===== config.mk =====
export PLATFORM = asap7
export DESIGN_NAME = sp_ram_ctrl
export DESIGN_NICKNAME = d
export VERILOG_FILES = /design/src/rtl/sp_ram_ctrl.sv
export SDC_FILE = /design/constraint.sdc
export NUM_CORES = 1
export LEC_CHECK = 0
export BUFFER_PORTS_ARGS = -buffer_cell BUFx2_ASAP7_75t_R
export CORE_UTILIZATION = 45
export CORNER = BC
export DETAILED_ROUTE_END_ITERATION = 8
export PLACE_DENSITY = 0.76
export SYNTH_ARGS = -nofsm -noshare
export SYNTH_HDL_FRONTEND = slang
export SYNTH_SLANG_ARGS = --single-unit

===== constraint.sdc =====
# times in ps, capacitances in fF
create_clock -name clk -period 250 [get_ports clk]
set_clock_uncertainty 15 [all_clocks]
set_input_delay 12.5 -clock clk [delete_from_list [all_inputs] [get_ports clk]]
set_output_delay 12.5 -clock clk [all_outputs]
set_load 2 [all_outputs]

===== src/rtl/sp_ram_ctrl.sv =====
// rtl/sp_ram_ctrl.sv - requester-side controller for a 1024x16 single-port block RAM
// Clears the RAM after reset, then issues in-order read/write requests and buffers read data.
module sp_ram_ctrl #(
  parameter int ADDR_W = 10,
  parameter int DATA_W = 16,
  parameter int RSP_DEPTH = 4,
  parameter bit CLEAR_ON_RESET = 1'b1,
  parameter logic [DATA_W-1:0] CLEAR_VALUE = '0
) (
  input  logic              clk,
  input  logic              reset,
  input  logic              req_valid,
  output logic              req_ready,
  input  logic              req_we,
  input  logic [ADDR_W-1:0] req_addr,
  input  logic [DATA_W-1:0] req_wdata,
  output logic              rsp_valid,
  input  logic              rsp_ready,
  output logic [DATA_W-1:0] rsp_rdata,
  output logic              init_busy,
  output logic              ram_ce,
  output logic              ram_wre,
  output logic              ram_oce,
  output logic              ram_reset,
  output logic [ADDR_W-1:0] ram_ad,
  output logic [DATA_W-1:0] ram_din,
  input  logic [DATA_W-1:0] ram_dout
);

  localparam int PW = $clog2(RSP_DEPTH);
  localparam int CW = PW + 1;
  localparam logic [CW-1:0] DEPTH_C = CW'(RSP_DEPTH);

  typedef enum logic {CLEAR, RUN} state_t;

  state_t            state;
  logic [ADDR_W-1:0] clr_cnt;
  logic              a_rd;
  logic              b_rd;
  logic [CW-1:0]     occ;
  logic [CW-1:0]     cnt;
  logic [PW-1:0]     wr_ptr;
  logic [PW-1:0]     rd_ptr;
  logic [DATA_W-1:0] fifo_mem [RSP_DEPTH];

  logic accept;
  logic read_accept;
  logic pop;

  // occ counts every read not yet popped, so a push can never find the FIFO full
  assign req_ready   = (state == RUN) && (occ < DEPTH_C);
  assign accept      = req_valid & req_ready;
  assign read_accept = accept & ~req_we;
  assign rsp_valid   = (cnt != '0);
  assign pop         = rsp_valid & rsp_ready;
  assign rsp_rdata   = rsp_valid ? fifo_mem[rd_ptr] : '0;
  assign init_busy   = (state == CLEAR);
  assign ram_oce     = 1'b1;
  assign ram_reset   = reset;

  always_ff @(posedge clk) begin
    if (reset) begin
      state   <= CLEAR_ON_RESET ? CLEAR : RUN;
      clr_cnt <= '0;
      ram_ce  <= 1'b0;
      ram_wre <= 1'b0;
      ram_ad  <= '0;
      ram_din <= '0;
      a_rd    <= 1'b0;
      b_rd    <= 1'b0;
      occ     <= '0;
      cnt     <= '0;
      wr_ptr  <= '0;
      rd_ptr  <= '0;
    end else begin
      ram_ce  <= 1'b0;
      ram_wre <= 1'b0;
      a_rd    <= 1'b0;
      b_rd    <= a_rd;
      if (state == CLEAR) begin
        ram_ce  <= 1'b1;
        ram_wre <= 1'b1;
        ram_ad  <= clr_cnt;
        ram_din <= CLEAR_VALUE;
        clr_cnt <= clr_cnt + ADDR_W'(1);
        if (clr_cnt == '1) state <= RUN;
      end else if (accept) begin
        ram_ce  <= 1'b1;
        ram_wre <= req_we;
        ram_ad  <= req_addr;
        ram_din <= req_wdata;
        a_rd    <= ~req_we;
      end

      case ({read_accept, pop})
        2'b10:   occ <= occ + CW'(1);
        2'b01:   occ <= occ - CW'(1);
        default: occ <= occ;
      endcase

      // b_rd marks the cycle in which ram_dout carries the word read by stage A
      case ({b_rd, pop})
        2'b10:   cnt <= cnt + CW'(1);
        2'b01:   cnt <= cnt - CW'(1);
        default: cnt <= cnt;
      endcase
      if (b_rd) wr_ptr <= wr_ptr + PW'(1);
      if (pop)  rd_ptr <= rd_ptr + PW'(1);
    end
  end

  always_ff @(posedge clk) begin
    if (!reset && b_rd) fifo_mem[wr_ptr] <= ram_dout;
  end

endmodule

==> results.tsv, run 1 <==
metric	value	unit
status	completed	
synth_top_area_cell	DFFHQNx1	
overflow	0	
drtIter0Drc	149	
avgSynthCellArea	0.129	um2
finalWorstPathRequiredPeriod	239	ps
core-area	164	um2
utilization	62.4	%
grt_pass1_vias	5995	
synth_top_area_share	44.7	%
syn2layout_area_growth	34.6	%
crit_fanout	28	
syn_area	76.3	um2
dpl.hpwl	970	um
clockBufferDepth	2	
instances_no_fill	971	
io_buffer_count	94	
clk_pin_slew_worst_paths	10	ps
synth_cells	592	
pin_count	96	
final_cell_area	103	um2
grt_pass1_wl	2680	um
antennaDiodeCount	0	
critPathSlowestCell	DFFHQNx2	
cts_tree	built	
globalplace.congestion	0.539	
synthesis.nets	640	
die_height	15.0	um
worst_pin_slew	79.7	ps
crit_end	rsp_rdata[11]	
r2r_end	occ[0]	
startpoint_type	flop	
ys_top_cells_by_area	DFFHQNx1, OA211x2, NOR2x1	
hold_path.class	in -> reg	
max_stage_delay	50	ps
track_usage	9.11	%
worst-setup-path-type	reg -> out	
tns	0	ps
fmaxAchievable	4190	MHz
ant_nets	0	
cts_buffers	17	
drive_gt1_share	53.9	%
grt_max_degree	33	
drv_slew	0	
num-nets-final	912	
period_share	95.5	%
placed_area	84.1	um2
fill_cells	737	
detail_route.first_pass.iterations	2	
cp.required	223	ps
ir_drop	6.47	mV
reg2regPathDepth	6	
hold_violations	0	
root_buffer	BUFx4	
crit_chain	BUFx6f > NAND2x1 > OA211x2 > OA21x2 > BUFx2	
via_per_inst	6.25	
fp.dieArea	226	um2
wire_per_inst	1.71	um
cp.arrival	211	ps
clock_sinks	117	
setup_viol	0	
mostFrequentLayoutCell	BUFx2	
htreeDepth	4	
p_per_area	18700	mW/mm2
drc_errors	0	
r2r_start	cnt[2]	
num_rows	47	
maxSlewHeadroom	75.1	%
die_x	15.0	um
synth.distinct_cells	35	
max_cap_violations	0	
wirelength	1670	um
ff2ff_setup_slack	26	ps
ys_ff_latch	117	
dr_total_vias	6070	
leakage	71.6	nW
endpoint_kind	output port	
total_power	1.92	mW
final_cell_mix	BUFx2, DFFHQNx1, INVx1	
yosysWarnings	1	
dp_cells	754	
clock_latency	61	ps
ys_seq_area_share	44.7	%
rsz0062_at_grt	false	
start_util	46.4	%
-- final cells by class --
| cell class | count | area (um2) | area share [%] |
|---|---|---|---|
| clock buffer | 31 | 4.93 | 4.80 |
| clock inverter | 1 | 0.0729 | 0.0710 |
| inverter | 76 | 3.44 | 3.35 |
| multi-input combinational | 358 | 35.6 | 34.7 |
| sequential | 117 | 34.1 | 33.2 |
| tap | 94 | 2.74 | 2.67 |
| tie | 1 | 0.0437 | 0.0426 |
| timing repair buffer | 293 | 21.7 | 21.1 |
-- per-layer routing --
metal,track usage [%],vias up,routed length (um)
M1,-,2474,-
M2,18.1,3177,572
M3,19.7,319,876
M4,2.63,100,119
M5,3.89,0,96
M6,0,0,0
M7,0,-,0
-- flip-flops by register name, indices dropped and copies added, names as in the netlist, named ones only --
name	count
fifo_mem	64
ram_wre	1
rd_ptr	2
b_rd	1
wr_ptr	2
ram_ce	1
occ	3
a_rd	1
ram_ad	10
clr_cnt	10
cnt	3
ram_din	16
state	1
-- worst max-delay path, delay by kind of cell (launching register included) --
family,cells,cell delay [ps]
compound gates,2,44
simple gates,1,9
buf+inv,2,40
flops,1,50
-- worst min-delay path by stage --
stage	start	depth (start not counted)	end	slack [ps]
after floorplan	ram_dout[0]	1	fifo_mem[0][0]	1
after global placement	ram_dout[12]	2	fifo_mem[1][12]	17
after detailed placement	ram_dout[8]	2	fifo_mem[0][8]	17
after CTS	req_wdata[7]	3	ram_din[7]	-26
after global routing	ram_dout[12]	6	fifo_mem[0][12]	0.3
final	ram_dout[8]	6	fifo_mem[2][8]	2
-- power breakdown --
group / internal, mW / switching (mW)
Clock: 0.516 / 0.280
Combinational: 0.215 / 0.142
Sequential: 0.740 / 0.0234
-- synthesized netlist by cell type (all sizes together) --
cell,number
AOI22,9
TIEHI,1
OR2,21
OR3,7
OAI22,1
OR5,3
AND3,16
OR4,2
OA21,45
FA,1
XOR2,3
INV,76
AO21,52
AND4,3
NOR2,62
NOR3,1
AND2,13
OA211,49
DFFHQN,117
OAI21,4
BUF,40
XNOR2,7
NAND2,58
NAND3,1
-- metrics by stage --
stage                     hold slack [ps]  setup slack, ps
final                                2.21             11.2
after floorplan                      1.08             21.0
after CTS                           -26.3             7.30
after detailed placement             16.8             23.8
after global placement               16.7             26.9
after global routing                0.276             4.58
-- repair_timing --
action	4_1_cts	5_1_grt
setup endpoints to repair	13	4
setup buffers	2	0
resized for setup	0	1
hold buffers	158	25
endpoints found under the hold margin	108	9
-- cell families after synthesis --
group                    after synthesis  synth area share, %
adder cells (fa/ha/maj)                1                0.268
AND/OR/NAND/NOR                      187                 22.3
buffers and inverters                116                 8.56
AO/OA/AOI/OAI                        160                 22.0
flip-flops                           117                 44.7
XOR/XNOR                              10                 2.10
other                                  1               0.0573
(Power assumes the default switching activity.)
==> inputs of run 2 (changes only) <==
--- a/config.mk
+++ b/config.mk
@@ -9,6 +9,7 @@
 export CORE_UTILIZATION = 45
 export CORNER = BC
 export DETAILED_ROUTE_END_ITERATION = 8
+export MAX_ROUTING_LAYER = M5
 export PLACE_DENSITY = 0.76
 export SYNTH_ARGS = -nofsm -noshare
 export SYNTH_HDL_FRONTEND = slang
==> run 2 against run 1 <==
  * Critical path depth unchanged
  * Routed wire length up 0.84%
  * Register-to-register slack is essentially flat
  * Critical endpoint unchanged
  * Largest cell class unchanged
==> results.tsv, run 2 (synthesis results as in run 1) <==
metric	value	unit
clk_pin_slew_worst_paths	10	ps
antennaDiodeCount	0	
hold_violations	0	
die_height	15.0	um
ant_nets	0	
detail_route.first_pass.iterations	4	
utilization	62.9	%
power_frac_comb	17.5	%
swShare	22.6	%
drv_slew	0	
overflow	0	
leakage	72.5	nW
power.net_switching	462	uW
drtIter0Drc	112	
die_x	15.0	um
crit_end	rsp_rdata[11]	
largest_register	fifo_mem	
drive_gt1_share	53.9	%
cts_buffers	17	
crit_fanout	28	
period_share	97.0	%
startpoint_type	flop	
root_buffer	BUFx4	
rsz0062_at_grt	false	
m3WireLength	875	um
wirelength	1680	um
setup_viol	0	
cp.required	223	ps
finalWorstPathRequiredPeriod	243	ps
dr_total_vias	6058	
whs_path_depth	6	
fp.dieArea	226	um2
hold_path.class	in -> reg	
io_buffer_count	94	
placed_area	84.1	um2
clockBufferDepth	2	
final_cell_area	103	um2
num-nets-final	911	
clock_latency	62	ps
syn2layout_area_growth	35.6	%
wl_m2	592	um
ir_drop	6.70	mV
regArea	34.1	um2
max_cap_violations	0	
track_usage	11.9	%
grt_max_degree	33	
maxSlewHeadroom	71.5	%
start_util	46.4	%
wire_per_inst	1.73	um
fmaxAchievable	4120	MHz
multiInputGateArea	35.6	um2
pin_count	96	
htreeDepth	4	
grt_pass1_vias	6021	
num_rows	47	
worst-setup-path-type	reg -> out	
status	completed	
largest_reg_flops	64	
mostFrequentLayoutCell	BUFx2	
globalplace.congestion	0.566	
m4_length	104	um
cp.arrival	215	ps
fill_cells	757	
cts_tree	built	
drc_errors	0	
top_regs	fifo_mem: 64 flops, ram_din: 16 flops	
p_clk_share	45.0	%
seqPwrFrac	37.4	%
core-area	164	um2
reg2regPathDepth	6	
r2r_end	occ[0]	
internal_power	1.58	mW
grt_pass1_wl	2710	um
dpl.hpwl	986	um
ff2ff_setup_slack	26	ps
tns	0	ps
clock_sinks	117	
worst_pin_slew	91.2	ps
p_per_area	19700	mW/mm2
r2r_start	cnt[2]	
via_per_inst	6.25	
final_cell_mix	BUFx2, DFFHQNx1, INVx1	
endpoint_kind	output port	
[run 2: timing repair]
item	in CTS	in global routing
endpoints found under the hold margin	108	13
pin swaps	0	0
setup buffers	1	1
gates resized for setup	0	1
hold buffers	158	24
setup endpoints to repair	13	2
[run 2: power by group through the flow]
stage	sequential, mW	clock (mW)	combinational (mW)
after CTS	0.763	0.924	0.351
after global routing	0.764	0.947	0.372
after detailed placement	0.784	0	0.306
final	0.763	0.917	0.357
after floorplan	0.781	0	0.229
after global placement	0.783	0	0.304
[run 2: worst min-delay path by stage]
| stage | slack (ps) | startpoint | to |
|---|---|---|---|
| 2_1_floorplan | 1 | ram_dout[0] | fifo_mem[0][0] |
| 3_3_place_gp | 17 | ram_dout[8] | fifo_mem[0][8] |
| 3_5_place_dp | 17 | ram_dout[12] | fifo_mem[1][12] |
| 4_1_cts | -26 | req_wdata[9] | ram_din[9] |
| 5_1_grt | 2 | ram_dout[2] | fifo_mem[2][2] |
| 6_report | 2 | ram_dout[11] | fifo_mem[2][11] |
[run 2: worst max-delay path, stage by stage (launching register included)]
cell and delay [ps]:
DFFHQNx2 52, BUFx6f 24, NAND2x1 9, OA211x2 27, OA21x2 17, BUFx2 15
[run 2: area by class of cell]
class / count / area share (%)
clock inverters: 3 / 0.211
multi-input cells: 358 / 34.4
tie cells: 1 / 0.0423
flip-flops and latches: 117 / 33.0
well taps: 94 / 2.65
clock buffers: 29 / 5.44
inverters: 76 / 3.33
repair buffers: 292 / 20.9
[run 2: through the flow]
stage               hold WS (ps)  setup slack [ps]  power (mW)  std cells
floorplan                   1.08              21.0        1.01        592
global placement            16.8              26.6        1.09        754
detailed placement          17.1              21.9        1.09        754
CTS                        -25.7              6.54        2.04        945
global route                1.85             0.630        2.08        970
finish                      2.50              7.43        2.04        970
[run 2: routing by layer]
| layer | part of all wire [%] | GRT usage (%) |
|---|---|---|
| M2 | 35 | 18.2 |
| M3 | 52 | 19.5 |
| M4 | 6.2 | 2.16 |
| M5 | 6.4 | 4.42 |
| M6 | 0 | - |
| M7 | 0 | - |
==> inputs of run 3 (changes only) <==
--- a/config.mk
+++ b/config.mk
@@ -6,11 +6,12 @@
 export NUM_CORES = 1
 export LEC_CHECK = 0
 export BUFFER_PORTS_ARGS = -buffer_cell BUFx2_ASAP7_75t_R
-export CORE_UTILIZATION = 45
+export CORE_UTILIZATION = 38
 export CORNER = BC
 export DETAILED_ROUTE_END_ITERATION = 8
+export HOLD_SLACK_MARGIN = 2.0
 export MAX_ROUTING_LAYER = M5
-export PLACE_DENSITY = 0.76
+export PLACE_DENSITY = 0.68
 export SYNTH_ARGS = -nofsm -noshare
 export SYNTH_HDL_FRONTEND = slang
 export SYNTH_SLANG_ARGS = --single-unit
==> run 3 against run 2 <==
  * First-iteration DRC count grew 20%
  * Sequential power is essentially flat
  * Count of clock-buffer cells in the layout shrank 4
==> results.tsv, run 3 (synthesis results as in run 1) <==
metric	value	unit
rsz0062_at_grt	false	
drv_slew	0	
p_per_area	19500	mW/mm2
hold_violations	0	
m4_length	86	um
mostFrequentLayoutCell	BUFx2	
cp.arrival	214	ps
track_usage	9.55	%
cts_tree	built	
cp.required	223	ps
dr_total_vias	5969	
drtIter0Drc	134	
leakage	73.0	nW
pin_count	96	
overflow	0	
fmaxAchievable	4150	MHz
drc_errors	0	
final_cell_mix	BUFx2, DFFHQNx1, INVx1	
grt_pass1_vias	5826	
maxSlewHeadroom	63.2	%
start_util	38.6	%
cts_buffers	17	
setup_viol	0	
power_frac_comb	17.6	%
wl_m2	592	um
ant_nets	0	
worst_pin_slew	118	ps
finalWorstPathRequiredPeriod	241	ps
utilization	53.1	%
drive_gt1_share	54.9	%
p_clk_share	45.2	%
wire_per_inst	1.58	um
status	completed	
syn2layout_area_growth	37.7	%
antennaDiodeCount	0	
num-nets-final	930	
endpoint_kind	output port	
ir_drop	5.75	mV
largest_reg_flops	64	
fp.dieArea	261	um2
clock_sinks	117	
globalplace.congestion	0.575	
detail_route.first_pass.iterations	2	
m3WireLength	810	um
seqPwrFrac	37.2	%
htreeDepth	4	
worst-setup-path-type	reg -> out	
internal_power	1.57	mW
clockBufferDepth	2	
postCtsSetupBuffers	0	
die_height	16.2	um
top_regs	fifo_mem: 64 flops, ram_din: 16 flops	
core-area	198	um2
hold_path.class	in -> reg	
tns	0	ps
num_rows	52	
power.net_switching	481	uW
max_cap_violations	0	
swShare	23.5	%
die_x	16.2	um
largest_register	fifo_mem	
startpoint_type	flop	
dpl.hpwl	947	um
io_buffer_count	94	
finalHoldWorstSlack	3.86	ps
via_per_inst	5.97	
clock_latency	63	ps
clk_pin_slew_worst_paths	11	ps
crit_fanout	48	
root_buffer	BUFx4	
wirelength	1580	um
grt_pass1_wl	2560	um
grt_max_degree	49	
period_share	96.5	%
==> run 3: changes by cell type in the layout (fill, tap and decap cells not counted), sizes merged <==
| cell | previous run | this run |
|---|---|---|
| INV | 79 | 83 |
| BUF | 321 | 336 |
==> run 3: worst paths after layout <==
path                                startpoint  cells after the start             end  slack [ps]
worst max-delay path                      flop                      5   rsp_rdata[10]           9
worst min-delay path               ram_dout[4]                      6  fifo_mem[2][4]           4
worst max register to register           state                      9       ram_ad[8]          25
worst min register to register  fifo_mem[3][8]                      2  fifo_mem[3][8]          31
==> run 3: final cells by class <==
cell class,count,area (um2)
clock inverter,7,0.598
fill,920,92.8
sequential,117,34.1
multi-input combinational,358,35.6
tie,1,0.0437
inverter,76,3.44
clock buffer,25,5.29
timing repair buffer,311,22.9
tap,104,3.03
==> run 3: power by group through the flow <==
stage | combinational [mW] | sequential [mW] | clock (mW)
after global placement | 0.304 | 0.782 | 0
after detailed placement | 0.306 | 0.783 | 0
final | 0.360 | 0.762 | 0.926
after global routing | 0.377 | 0.763 | 0.958
after floorplan | 0.229 | 0.781 | 0
after CTS | 0.352 | 0.762 | 0.933
==> run 3: per-stage QoR <==
| step | power, mW | instance area [um2] | setup WS [ps] | instances |
|---|---|---|---|---|
| after floorplan | 1.01 | 76.3 | 21.0 | 592 |
| after global placement | 1.09 | 84.3 | 26.0 | 763 |
| after detailed placement | 1.09 | 84.3 | 23.1 | 763 |
| after CTS | 2.05 | 102 | 8.24 | 956 |
| after global routing | 2.10 | 105 | 0.914 | 999 |
| final | 2.05 | 105 | 8.86 | 999 |
==> run 3: per-layer routing <==
| metal | up-vias | track usage [%] | share of wire (%) |
|---|---|---|---|
| M7 | - | - | 0 |
| M6 | 0 | - | 0 |
| M5 | 0 | 3.03 | 5.5 |
| M4 | 92 | 2.14 | 5.5 |
| M3 | 231 | 15.5 | 51 |
| M2 | 3136 | 15.1 | 38 |
| M1 | 2510 | - | - |
==> run 3: timing repair <==
item                                   in CTS  in global routing
hold buffers                              161                 43
endpoints found under the hold margin     109                 26
resized for setup                           0                  1
setup endpoints to repair                   0                  4
==> run 3: worst max-delay path, cell delays in order, from the launching register on <==
cell and delay (ps):
DFFHQNx2 43, BUFx6f 31, NAND2x1 9, OA211x2 27
OA21x2 17, BUFx2 15
